File: src/rtl/bcd_frame_ctrl_pkg.sv
// Shared types and constants for the serial BCD operand frame loader.
package bcd_frame_ctrl_pkg;

  typedef enum logic [1:0] {
    StIdle,
    StShift,
    StHold
  } state_e;

  localparam int unsigned NDIG_DEFAULT = 4;
  localparam logic [3:0]  BCD_MAX      = 4'd9;

  function automatic int unsigned frame_bits(input int unsigned ndig);
    return 8 * ndig;
  endfunction

  function automatic int unsigned cnt_w(input int unsigned ndig);
    return $clog2(8 * ndig);
  endfunction

  localparam int unsigned FRAME_BITS = frame_bits(NDIG_DEFAULT);
  localparam int unsigned CNT_W      = cnt_w(NDIG_DEFAULT);

endpackage

File: src/rtl/bcd_frame_ctrl_nibble_check.sv
// Flags a frame image in which any 4-bit nibble holds a non-BCD value (> 9).
module bcd_nibble_check
  import bcd_frame_ctrl_pkg::*;
#(
  parameter int unsigned NDIG = 4
) (
  input  logic [8*NDIG-1:0] data_i,
  output logic              err_o
);

  always_comb begin
    err_o = 1'b0;
    for (int i = 0; i < 2 * NDIG; i++) begin
      if (data_i[4*i +: 4] > BCD_MAX) begin
        err_o = 1'b1;
      end
    end
  end

endmodule

File: src/rtl/bcd_frame_ctrl.sv
// Serial BCD operand loader: start-bit detect, one-frame shift-in, valid/ready hand-off.
module bcd_frame_ctrl
  import bcd_frame_ctrl_pkg::*;
#(
  parameter int unsigned NDIG = 4
) (
  input  logic              clk,
  input  logic              rst,
  input  logic              in,
  output logic              busy,
  output logic [4*NDIG-1:0] a_bcd,
  output logic [4*NDIG-1:0] b_bcd,
  output logic              bcd_err,
  output logic              out_valid,
  input  logic              out_ready
);

  localparam int unsigned          FrameBits = frame_bits(NDIG);
  localparam int unsigned          CntW      = cnt_w(NDIG);
  localparam logic [CntW-1:0]      LastCnt   = CntW'(FrameBits - 1);

  state_e                 state_q;
  logic [CntW-1:0]        cnt_q;
  // The newest bit arrives straight from `in`, so only FrameBits-1 bits need storing;
  // the full right-shifted image is {in, shreg_q}.
  logic [FrameBits-2:0]   shreg_q;
  logic [FrameBits-1:0]   frame_d;
  logic                   err_d;
  logic [4*NDIG-1:0]      a_q, b_q;
  logic                   err_q, valid_q, busy_q;

  assign frame_d = {in, shreg_q};

  bcd_nibble_check #(
    .NDIG(NDIG)
  ) u_check (
    .data_i(frame_d),
    .err_o (err_d)
  );

  always_ff @(posedge clk) begin
    if (rst) begin
      state_q <= StIdle;
      cnt_q   <= '0;
      shreg_q <= '0;
      a_q     <= '0;
      b_q     <= '0;
      err_q   <= 1'b0;
      valid_q <= 1'b0;
      busy_q  <= 1'b0;
    end else begin
      unique case (state_q)
        StIdle: begin
          if (in) begin
            state_q <= StShift;
            cnt_q   <= '0;
            busy_q  <= 1'b1;
          end
        end
        StShift: begin
          shreg_q <= frame_d[FrameBits-1:1];
          if (cnt_q == LastCnt) begin
            {b_q, a_q} <= frame_d;
            err_q      <= err_d;
            valid_q    <= 1'b1;
            cnt_q      <= '0;
            state_q    <= StHold;
          end else begin
            cnt_q <= cnt_q + CntW'(1);
          end
        end
        StHold: begin
          // Serial input is dropped here; the sender must watch busy.
          if (out_ready) begin
            valid_q <= 1'b0;
            busy_q  <= 1'b0;
            state_q <= StIdle;
          end
        end
        default: state_q <= StIdle;
      endcase
    end
  end

  assign busy      = busy_q;
  assign a_bcd     = a_q;
  assign b_bcd     = b_q;
  assign bcd_err   = err_q;
  assign out_valid = valid_q;

endmodule
File: config.mk
export PLATFORM = ihp-sg13g2
export DESIGN_NAME = bcd_frame_ctrl
export DESIGN_NICKNAME = d
export VERILOG_FILES = /design/src/rtl/bcd_frame_ctrl_pkg.sv /design/src/rtl/bcd_frame_ctrl_nibble_check.sv /design/src/rtl/bcd_frame_ctrl.sv
export SDC_FILE = /design/constraint.sdc
export NUM_CORES = 1
export LEC_CHECK = 0
export ABC_AREA = 1
export BUFFER_PORTS_ARGS = -buffer_cell sg13g2_buf_2
export CORE_ASPECT_RATIO = 0.75
export CORE_MARGIN = 20
export CORE_UTILIZATION = 55
export DETAILED_ROUTE_END_ITERATION = 7
export GPL_ROUTABILITY_DRIVEN = 1
export MAX_ROUTING_LAYER = Metal4
export PLACE_DENSITY = 0.78
export SLEW_MARGIN = 5
export SYNTH_ARGS = -nofsm -noshare
export SYNTH_HDL_FRONTEND = slang
export SYNTH_SLANG_ARGS = --single-unit
File: constraint.sdc
create_clock -name clk -period 1.2 [get_ports clk]
set_input_delay 0.12 -clock clk [delete_from_list [all_inputs] [get_ports clk]]
set_output_delay 0.12 -clock clk [all_outputs]
set_load 0.01 [all_outputs]
# Word level (Yosys, flattened, before mapping)
# Index checks and enable logic that the tools add are counted.
[op_classes]
n_addsub = 1
n_mul = 0
div_mod_pow = 0
n_lt_le_gt_ge = 8
eq_ne = 6
shifts = 0
mux = 20
n_bitwise = 0
reduce_logical = 9
[op_table]
columns = ["op", "n"]
rows = [
  ["$gt A4 B4 Y1 const B", 8],
  ["$mux W1", 11],
  ["$mux W5", 2],
  ["$pmux W5 S2", 1],
  ["$reduce_and A3 Y1", 3],
  ["$mux W2", 3],
  ["$ne A2 B2 Y1 const B", 3],
  ["$pmux W2 S3", 1],
  ["$reduce_bool A2 Y1", 3],
  ["$add A5 B1 Y5 const B", 1],
  ["$eq A5 B5 Y1 const B", 1],
  ["$pmux W1 S2", 2],
  ["$reduce_and A2 Y1", 2],
  ["$eq A2 B1 Y1 const B", 1],
  ["$eq A2 B2 Y1 const B", 1],
  ["$logic_not A2 Y1", 1],
]
[word_totals]
reg_bits = 73
latch_bits = 0
mem_bits_rw = 0
rom_bits = 0
out_inout_bits = 35
elab_cells = 52
memories = 0

# Logic depth before layout (Yosys ltp)
# Gate-level depths: netlist of run 1.
[logic_depth]
ltp_word = 9
ltp_mapped = 7
depth_no_buf = 6

# Cells and area by module
# From an unflattened synthesis of run 1, not the netlist that was laid out.
[hier_totals]
hier_cells = 389
area_unflattened_um2 = 6372.2
[modules_own_cells]
columns = ["mod", "n_inst", "cells_each", "area_each_um2"]
rows = [
  ["bcd_frame_ctrl", 1, 371, 6217.9],
  ["bcd_nibble_check", 1, 18, 154.2],
]

# Worst setup path after synthesis of run 1
# Ideal clock, no wire load.
[synth_path]
path_type = "register to register"
startpoint = "register cnt_q[0]"
endpoint = "register a_q[0], in the netlist a_bcd[0]"
arrival_time_ps = 764
t_required_ps = 1070
slack_ps = 307
stages_incl_launch_ff = 8
n_path_buf = 1
synth_period_minus_slack_ps = 893
path_cell_list = "dfrbpq_1 > nand2_1 > nor2_1 > nand3_1 > inv_2 > buf_4 > nor2_1 > nor3_1"
[synth_via]
elab_chain_cells = 2
[synth_lines]
columns = ["element", "line_no", "rtl"]
rows = [
  ["from (decl)", "bcd_frame_ctrl.sv:23", "logic [CntW-1:0] cnt_q;"],
  ["from (signal assigned)", "bcd_frame_ctrl.sv:69", "cnt_q <= cnt_q + CntW'(1);"],
  ["$eq A5 B5 Y1", "bcd_frame_ctrl.sv:62", "if (cnt_q == LastCnt) begin"],
  ["$reduce_and A2 Y1 (no source line)", "n/a", ""],
  ["to (signal assigned)", "bcd_frame_ctrl.sv:63", "{b_q, a_q} <= frame_d;"],
  ["to (decl)", "bcd_frame_ctrl.sv:29", "logic [4*NDIG-1:0] a_q, b_q;"],
]
# No other way between the ends.
# A chain may end at the register's enable or synchronous reset.

# Final worst setup path of run 1
[layout_path]
startpoint = "register cnt_q[0]"
endpoint = "register b_q[5], in the netlist b_bcd[5]"
[layout_via]
elab_chain_cells = 2
[layout_lines]
columns = ["element", "line_no"]
rows = [
  ["$eq A5 B5 Y1", "bcd_frame_ctrl.sv:62"],
  ["$reduce_and A2 Y1 (no source line)", "n/a"],
  ["to (signal assigned)", "bcd_frame_ctrl.sv:63"],
  ["to (decl)", "bcd_frame_ctrl.sv:29"],
]
# No other way between the ends.

==> results of run 1 <==
[per-stage QoR]
stage,instance area [µm²],hold WS (ns)
after floorplan,6330,0.243
after global placement,6720,0.278
after detailed placement,6720,0.284
after CTS,7170,0.00422
after global routing,7210,0.00555
final,7210,0.0130
[cell families (layout without fill, tap and decap cells)]
group	after synthesis	after routing	synth area share
AOI/OAI and AO/OA	80	80	0.126
other	1	73	0.00125
DFF	73	73	0.616
and+or+nand+nor	132	132	0.179
buffers and inverters	62	144	0.0775
[cells in the mapped netlist, types with 2 or more instances]
library cell  number  area share
buf_1             10       0.013
nand3_1            4      0.0063
buf_2              3      0.0047
nand2_1           12       0.015
buf_8              2      0.0081
inv_1             41       0.038
o21ai_1           34       0.053
nor2b_1            3      0.0047
nor3_1            33       0.052
dfrbpq_1          73        0.62
buf_4              5       0.013
nor2_1            78       0.098
a21oi_1           45       0.070
[worst register-to-register path, stage delays in order, from the launching register on]
cell and delay, ns:
dfrbpq_1 0.22, nand2_2 0.07, nor2_1 0.08, nand3_1 0.14
buf_4 0.13, buf_4 0.10, buf_1 0.11, nor2_1 0.08
nor3_1 0.06
[how the worst max path moves through the flow]
stage               cells past startpoint               endpoint                  start  slack (ns)
floorplan                               7  a_bcd[0]$_SDFFE_PP0P_  cnt_q[0]$_SDFFE_PP0P_        0.31
global placement                        8  a_bcd[4]$_SDFFE_PP0P_  cnt_q[0]$_SDFFE_PP0P_        0.14
detailed placement                      7  a_bcd[7]$_SDFFE_PP0P_  cnt_q[0]$_SDFFE_PP0P_        0.09
CTS                                     8  b_bcd[5]$_SDFFE_PP0P_  cnt_q[0]$_SDFFE_PP0P_        0.07
global route                            8  b_bcd[5]$_SDFFE_PP0P_  cnt_q[0]$_SDFFE_PP0P_     -0.0004
finish                                  8  b_bcd[5]$_SDFFE_PP0P_  cnt_q[0]$_SDFFE_PP0P_        0.09
[registers in the layout, summed over array words and instances (netlist names)]
signal     count
shreg_q       31
a_bcd         16
b_bcd         16
cnt_q          5
state_q        2
bcd_err        1
busy           1
out_valid      1
[metal layers]
layer | up-vias | routed length [µm]
Metal5 | - | 0
Metal4 | 0 | 97
Metal3 | 26 | 4020
Metal2 | 1049 | 5100
Metal1 | 1411 | -
[cell type report]
type / instances / share of cell area
tie cells: 73 / 0.0735
repair buffers: 78 / 0.0926
clock inverters: 7 / 0.00529
clock buffers: 17 / 0.0544
multi-input cells: 212 / 0.246
inverters: 42 / 0.0322
flip-flops and latches: 73 / 0.496
[timing repair]
| item | CTS | global route |
|---|---|---|
| gates resized for setup | 0 | 5 |
| setup buffers | 0 | 4 |
| hold buffers | 1 | 0 |
| endpoints found under the setup margin | 0 | 27 |
| endpoints found under the hold margin | 2 | 0 |
[report_power, final]
group / switching (W) / internal, W / total (W)
Clock: 0.000632 / 0.00102 / 0.00165
Combinational: 0.000161 / 0.0000770 / 0.000238
Sequential: 0.0000598 / 0.00343 / 0.00349
Total: 0.000853 / 0.00453 / 0.00538
==> impl_metrics.yaml, run 1 <==
critical_path:
  crit_path_cell_trace: "nand2_2, nor2_1, nand3_1, buf_4, buf_4, buf_1, nor2_1, nor3_1"
  cp_slowest_cell: "dfrbpq_1"
  end_kind: "register"
  critPathKind: "register to register"
  r2r_end: "b_bcd[5]$_SDFFE_PP0P_"
  reg2reg_slack_ns: 0.09
  start_kind: "register"
  crit_arrival_ns: 1.32
  reg2reg_from: "cnt_q[0]$_SDFFE_PP0P_"
  critPathMaxStageDelay_ns: 0.22
  critPathBufInv: 3
  reg2reg_depth: 8
  worstPathMaxFanout: 8
  critPathTopFamily: "simple AND/OR/NAND/NOR gates"
  crit_required_ns: 1.41
power_and_ir_drop:
  total_power_w: 0.00538
  pwr_density_cell_nw_per_um2: 746
  power.leakage_nw: 198
  vdd_drop_max_mv: 8.09
global_routing:
  grtUsagemetal4: 0
  grt-ovfl-total: 0
  busiest_layer: "Metal2"
  grt_usage: 0.0910
  use_metal3: 0.0979
  antenna_found_initial: 0
  grt_max_degree: 17
  grt_pass1_vias: 2547
  metal2_usage: 0.172
  grt_pass1_wl_mm: 15.0
finish:
  stdcell_count: 502
  area_delta_synth_final_pct: 24.2
  seq_area_um2: 3580
  postLayoutCoreUtil: 0.734
  finalNetCount: 501
  n_fill_cell: 470
  multiInputGateArea_um2: 1770
  layout_commonest_cell: "nor2_1"
  drive_gt1_frac: 0.131
  mostFrequentLayoutCells: "nor2_1 (78), dfrbpq_1 (73), tiehi (73), inv_1 (47), a21oi_1 (45)"
  antenna_cells: 0
detailed_routing:
  vias: 2486
  dr.pass1.iters: 4
  routedWlPerCell_um: 18.4
  postRouteAntennaNets: 0
  totalWireLength_mm: 9.22
  viasPerCell: 4.95
  drc: 0
  drt_iter0_markers: 100
sta:
  layout_setup_ws_ns: 0.0857
  drv_fanout: 1
  min_period_ns: 1.11
  maxSlewViolCount: 0
  hold_viol_final: 0
  slew_headroom: 0.925
  setup_viol: 0
  finClkSkew_ns: 0.00247
  tns_ns: 0
  fmax_ghz: 0.897
  fin_crit_sh: 0.929
  tightestPinTransition_ns: 0.187
yosys:
  ys_types: 18
  ys_seq_area_frac: 0.616
  synth.avg_cell_area_um2: 16.7
  synth_ff_type: "dfrbpq_1"
  ys_ff_latch: 73
  ys_warn_count: 1
  syn_area_um2: 5800
  synthCells: 348
cts:
  cts_max_level: 4
  cts.reportedPaths.clkPinSlew_ns: 0.03
  root_buffer: "buf_4"
  cts_tree: "built"
  clockBufferDepth: 2
  cts-buffers-inserted: 17
  clk-insertion-delay-late_ns: 0.33
  clock-sinks: 73
die:
  die_h_um: 129
  core_um2: 9820
  rows: 22
  die_w_um: 159
  dieArea_um2: 20500
  tap_cells: 0
  io_pins: 39
  initial_core_util: 0.591
place:
  place_inst: 473
  port_buffers: 38
  hpwlAfterDp_mm: 7.07
  routabilityCongestion: 0.614
  post-place-ws_ns: 0.0895
worst_hold_path:
  hold_path_end: "b_bcd[15]$_SDFFE_PP0P_"
  hold_class: "input port to register"
  hold_depth: 3
  min_from: "in"
run_status:
  status: "complete, but fails checks"
  violations: "max-fanout violations"
run:
  cap_violations: 0
No activity file was read; power rests on OpenSTA's default activity.
==> run 2: changes to the inputs <==
--- a/config.mk
+++ b/config.mk
@@ -9,11 +9,11 @@
 export BUFFER_PORTS_ARGS = -buffer_cell sg13g2_buf_2
 export CORE_ASPECT_RATIO = 0.75
 export CORE_MARGIN = 20
-export CORE_UTILIZATION = 55
+export CORE_UTILIZATION = 50
 export DETAILED_ROUTE_END_ITERATION = 7
 export GPL_ROUTABILITY_DRIVEN = 1
 export MAX_ROUTING_LAYER = Metal4
-export PLACE_DENSITY = 0.78
+export PLACE_DENSITY = 0.71
 export SLEW_MARGIN = 5
 export SYNTH_ARGS = -nofsm -noshare
 export SYNTH_HDL_FRONTEND = slang
==> run 2 against run 1 <==
Net effect:
- the flow still finishes with violations (max-fanout violations)
- fmax rose by 1.1%
- critical path type unchanged
- largest cell class unchanged
- count of clock-buffer cells in the layout did not move
- largest power group unchanged
- final cell count did not move
- critical endpoint is now a_bcd[6]$_SDFFE_PP0P_
==> impl_metrics.yaml, run 2 (synthesis gave the netlist of run 1 again) <==
detailed_routing:
  routedWlPerCell_um: 18.8
  totalWireLength_mm: 9.42
  drt_iter0_markers: 132
  dr.pass1.iters: 4
  viasPerCell: 5.01
  wl_metal2_mm: 5.03
  dr_wl_metal3_mm: 4.31
  dr_wl_metal4_um: 80
  drc: 0
  vias: 2514
  postRouteAntennaNets: 0
cts:
  clk-insertion-delay-late_ns: 0.34
  root_buffer: "buf_4"
  clock-sinks: 73
  cts.reportedPaths.clkPinSlew_ns: 0.03
  cts_tree: "built"
  clockBufferDepth: 2
  cts-buffers-inserted: 17
  cts_max_level: 4
global_routing:
  grt_pass1_wl_mm: 15.6
  grt_usage: 0.0876
  grt_max_degree: 17
  antenna_found_initial: 0
  grt_pass1_vias: 2770
  grt-ovfl-total: 0
run:
  cap_violations: 0
power_and_ir_drop:
  vdd_drop_max_mv: 10.9
  p_seq_frac: 0.647
  p_clk_frac: 0.307
  power.leakage_nw: 257
  switching_share: 0.159
  power.switching_w: 0.000857
  power.internal_w: 0.00453
  pwr_density_cell_nw_per_um2: 748
  p_comb_frac: 0.046
die:
  initial_core_util: 0.539
  rows: 23
  die_w_um: 164
  die_h_um: 133
  core_um2: 10800
  dieArea_um2: 21900
  tap_cells: 0
  io_pins: 39
run_status:
  violations: "max-fanout violations"
  status: "complete, but fails checks"
sta:
  tightestPinTransition_ns: 0.196
  fmax_ghz: 0.907
  fin_crit_sh: 0.919
  drv_fanout: 1
  rsz0062_at_grt: "no"
  finClkSkew_ns: 0.00266
  tns_ns: 0
  maxSlewViolCount: 0
  setup_viol: 0
  hold_viol_final: 0
  min_period_ns: 1.10
  slew_headroom: 0.922
finish:
  drive_gt1_frac: 0.131
  antenna_cells: 0
  mostFrequentLayoutCells: "nor2_1 (78), dfrbpq_1 (73), tiehi (73), inv_1 (48), buf_2 (46)"
  top_register: "shreg_q"
  largest_reg_flops: 31
  finalNetCount: 501
  stdcell_count: 502
  layout_commonest_cell: "nor2_1"
  area_delta_synth_final_pct: 24.2
  postLayoutCoreUtil: 0.669
place:
  port_buffers: 38
  routabilityCongestion: 0.607
  hpwlAfterDp_mm: 7.30
  place_inst: 476
critical_path:
  end_kind: "register"
  crit_arrival_ns: 1.30
  crit_required_ns: 1.40
  critPathKind: "register to register"
  start_kind: "register"
  worstPathMaxFanout: 7
worst_hold_path:
  hold_class: "input port to register"
## run 2: metal layers
layer   up-vias  track usage  share of wire
Metal1     1414            -              -
Metal2     1076        0.151           0.53
Metal3       24        0.106           0.46
Metal4        0     0.000415         0.0085
Metal5        -            -              0
## run 2: worst max-delay path, cell delays in order, from the launching register on
cell	delay, ns
dfrbpq_1	0.21
nand2_1	0.10
nor2_1	0.09
nand3_1	0.11
buf_1	0.11
inv_4	0.07
buf_1	0.14
nor2_1	0.05
nor3_1	0.09
## run 2: per-stage QoR
step / area (µm²) / setup slack (ns) / hold WS [ns] / power (W)
after global routing: 7200 / 0.00726 / 0.00675 / 0.00557
after global placement: 6740 / 0.126 / 0.277 / 0.00375
after detailed placement: 6740 / 0.0659 / 0.280 / 0.00376
final: 7200 / 0.0973 / 0.0166 / 0.00539
after CTS: 7190 / 0.0577 / 0.00229 / 0.00543
after floorplan: 6330 / 0.307 / 0.243 / 0.00368
## run 2: final cells by class
class / instances / area (µm²)
Clock buffer: 17 / 392
Clock inverter: 7 / 38.1
Fill cell: 537 / 3560
Inverter: 42 / 234
Multi-Input combinational cell: 212 / 1770
Sequential cell: 73 / 3580
Tie cell: 73 / 530
Timing Repair Buffer: 78 / 666
## run 2: what timing repair did
action / CTS / global route
endpoints found under the hold margin: 1 / 0
hold buffers: 1 / 0
resized for setup: 0 / 5
setup buffers: 0 / 1
endpoints found under the setup margin: 0 / 26
## run 2: power groups by stage
stage / Clock, W / Combinational (W) / Sequential (W)
finish: 0.00166 / 0.000247 / 0.00349
global route: 0.00179 / 0.000287 / 0.00349
CTS: 0.00170 / 0.000242 / 0.00349
global placement: 0 / 0.000228 / 0.00352
floorplan: 0 / 0.000176 / 0.00350
detailed placement: 0 / 0.000239 / 0.00352
## run 2: worst paths after layout
path | startpoint | end | slack, ns | depth (start not counted)
max | cnt_q[0]$_SDFFE_PP0P_ | a_bcd[6]$_SDFFE_PP0P_ | 0.1 | 8
min | in | b_bcd[15]$_SDFFE_PP0P_ | 0.02 | 3
max reg2reg | cnt_q[0]$_SDFFE_PP0P_ | a_bcd[6]$_SDFFE_PP0P_ | 0.1 | 8
min reg2reg | cnt_q[3]$_SDFFE_PP0P_ | cnt_q[3]$_SDFFE_PP0P_ | 0.29 | 2
==> run 3: changes to the inputs <==
--- a/config.mk
+++ b/config.mk
@@ -10,6 +10,7 @@
 export CORE_ASPECT_RATIO = 0.75
 export CORE_MARGIN = 20
 export CORE_UTILIZATION = 50
+export CTS_BUF_LIST = sg13g2_buf_8 sg13g2_buf_16
 export DETAILED_ROUTE_END_ITERATION = 7
 export GPL_ROUTABILITY_DRIVEN = 1
 export MAX_ROUTING_LAYER = Metal4
==> run 3 against run 2 <==
Net effect:
- the run still ends with max-fanout violations unresolved
- sequential share of layout area shrank 2.2 points
- sequential power is essentially flat
- highest routed layer unchanged
- total power grew 21%
- critical path depth shrank 1
- critical endpoint unchanged
- clock power grew 69%
- non-clock buffer count shrank 2
- final cell count shrank 0.40%
- fmax shrank 0.41%
- core utilization grew 3.1 points
==> impl_metrics.yaml, run 3 (synthesis gave the netlist of run 1 again) <==
sta:
  fmax_ghz: 0.903
  setup_viol: 0
  tns_ns: 0
  maxSlewViolCount: 0
  drv_fanout: 1
  hold_ws_ns: 0.0394
  slew_headroom: 0.933
  tightestPinTransition_ns: 0.168
  rsz0062_at_grt: "no"
  fin_crit_sh: 0.923
  min_period_ns: 1.11
  hold_viol_final: 0
  finClkSkew_ns: 0.00649
cts:
  cts_tree: "built"
  clock-sinks: 73
  cts_post_setup_buffers_inserted: 0
  root_buffer: "buf_8"
  hold_buffers: 0
  clockBufferDepth: 2
  cts_max_level: 4
  clk-insertion-delay-late_ns: 0.29
  cts.reportedPaths.clkPinSlew_ns: 0.03
  cts-buffers-inserted: 17
detailed_routing:
  dr.pass1.iters: 4
  vias: 2535
  drt_iter0_markers: 102
  postRouteAntennaNets: 0
  viasPerCell: 5.07
  totalWireLength_mm: 9.53
  drc: 0
  routedWlPerCell_um: 19.1
finish:
  finalNetCount: 499
  mostFrequentLayoutCells: "nor2_1 (78), dfrbpq_1 (73), tiehi (73), inv_1 (48), buf_2 (46)"
  n_fill_cell: 505
  drive_gt1_frac: 0.132
  largest_reg_flops: 31
  top_register: "shreg_q"
  area_delta_synth_final_pct: 29.9
  antenna_cells: 0
  layout_commonest_cell: "nor2_1"
critical_path:
  crit_arrival_ns: 1.26
  critPathMaxStageDelay_ns: 0.21
  cp_slowest_cell: "dfrbpq_1"
  cp_common_cell: "nor2_1"
  critPathKind: "register to register"
  end_kind: "register"
  critPathTopFamily: "simple AND/OR/NAND/NOR gates"
  worstPathMaxFanout: 7
  critPathBufInv: 2
  crit_path_cell_trace: "nand2_1, nor2_1, nand3_1, inv_2, buf_1, nor2_1, nor3_1"
  crit_required_ns: 1.35
  start_kind: "register"
die:
  core_um2: 10800
  die_h_um: 133
  initial_core_util: 0.539
  die_w_um: 164
  io_pins: 39
  rows: 23
  dieArea_um2: 21900
  tap_cells: 0
global_routing:
  grt-ovfl-total: 0
  antenna_found_initial: 0
  grt_max_degree: 17
  grt_pass1_vias: 2767
  grt_usage: 0.0890
  grt_pass1_wl_mm: 15.9
worst_hold_path:
  hold_class: "input port to register"
run_status:
  status: "complete, but fails checks"
  violations: "max-fanout violations"
power_and_ir_drop:
  power.leakage_nw: 249
  pwr_density_cell_nw_per_um2: 867
  vdd_drop_max_mv: 12.1
place:
  hpwlAfterDp_mm: 7.30
  routabilityCongestion: 0.607
  port_buffers: 38
run:
  cap_violations: 0
-- run 3: cell types whose count changed in the layout (fill, tap and decap cells not counted), sizes merged --
cell,delta
buf,-1
dlygate4sd3,-1
-- run 3: cell type report --
type | count | area [µm²] | area share
clock buffers | 17 | 749 | 0.0994
clock inverters | 7 | 38.1 | 0.00506
inverters | 42 | 230 | 0.0306
multi-input cells | 212 | 1770 | 0.235
flip-flops and latches | 73 | 3580 | 0.475
tie cells | 73 | 530 | 0.0703
repair buffers | 76 | 642 | 0.0852
-- run 3: metal layers --
metal	global-route usage	routed length, µm	part of all wire
Metal5	-	0	0
Metal4	0	81	0.0085
Metal3	0.109	4400	0.46
Metal2	0.152	5050	0.53
-- run 3: through the flow --
| step | area (µm²) | setup slack (ns) | std cells | total power, W | util |
|---|---|---|---|---|---|
| after floorplan | 6330 | 0.307 | 420 | 0.00368 | - |
| after global placement | 6740 | 0.126 | 476 | 0.00375 | 0.626 |
| after detailed placement | 6740 | 0.0659 | 476 | 0.00376 | 0.626 |
| after CTS | 7530 | 0.0564 | 500 | 0.00660 | 0.699 |
| after global routing | 7540 | 0.00622 | 500 | 0.00673 | 0.700 |
| final | 7540 | 0.0927 | 500 | 0.00654 | 0.700 |
-- run 3: timing repair --
item                                    4_1_cts  5_1_grt
endpoints found under the setup margin        0       21
resized for setup                             0        4
endpoints found under the hold margin         0        0
-- run 3: path summary, 6_finish.rpt --
kind                               from                     end  slack, ns  cells after the start
hold reg to reg   cnt_q[3]$_SDFFE_PP0P_   cnt_q[3]$_SDFFE_PP0P_       0.29                      2
setup / recovery  cnt_q[0]$_SDFFE_PP0P_   a_bcd[6]$_SDFFE_PP0P_       0.09                      7
setup reg to reg  cnt_q[0]$_SDFFE_PP0P_   a_bcd[6]$_SDFFE_PP0P_       0.09                      7
hold / removal                      rst  b_bcd[12]$_SDFFE_PP0P_       0.04                      2
-- run 3: where the power goes --
group	switching, W	internal, W
combinational	0.000167	0.0000793
clock	0.000790	0.00201
sequential	0.0000572	0.00343
-- run 3: worst reg2reg max path, stage delays in order, from the launching register on --
cell and delay (ns):
dfrbpq_1 0.21, nand2_1 0.10, nor2_1 0.09, nand3_1 0.13, inv_2 0.14, buf_1 0.16, nor2_1 0.05, nor3_1 0.09
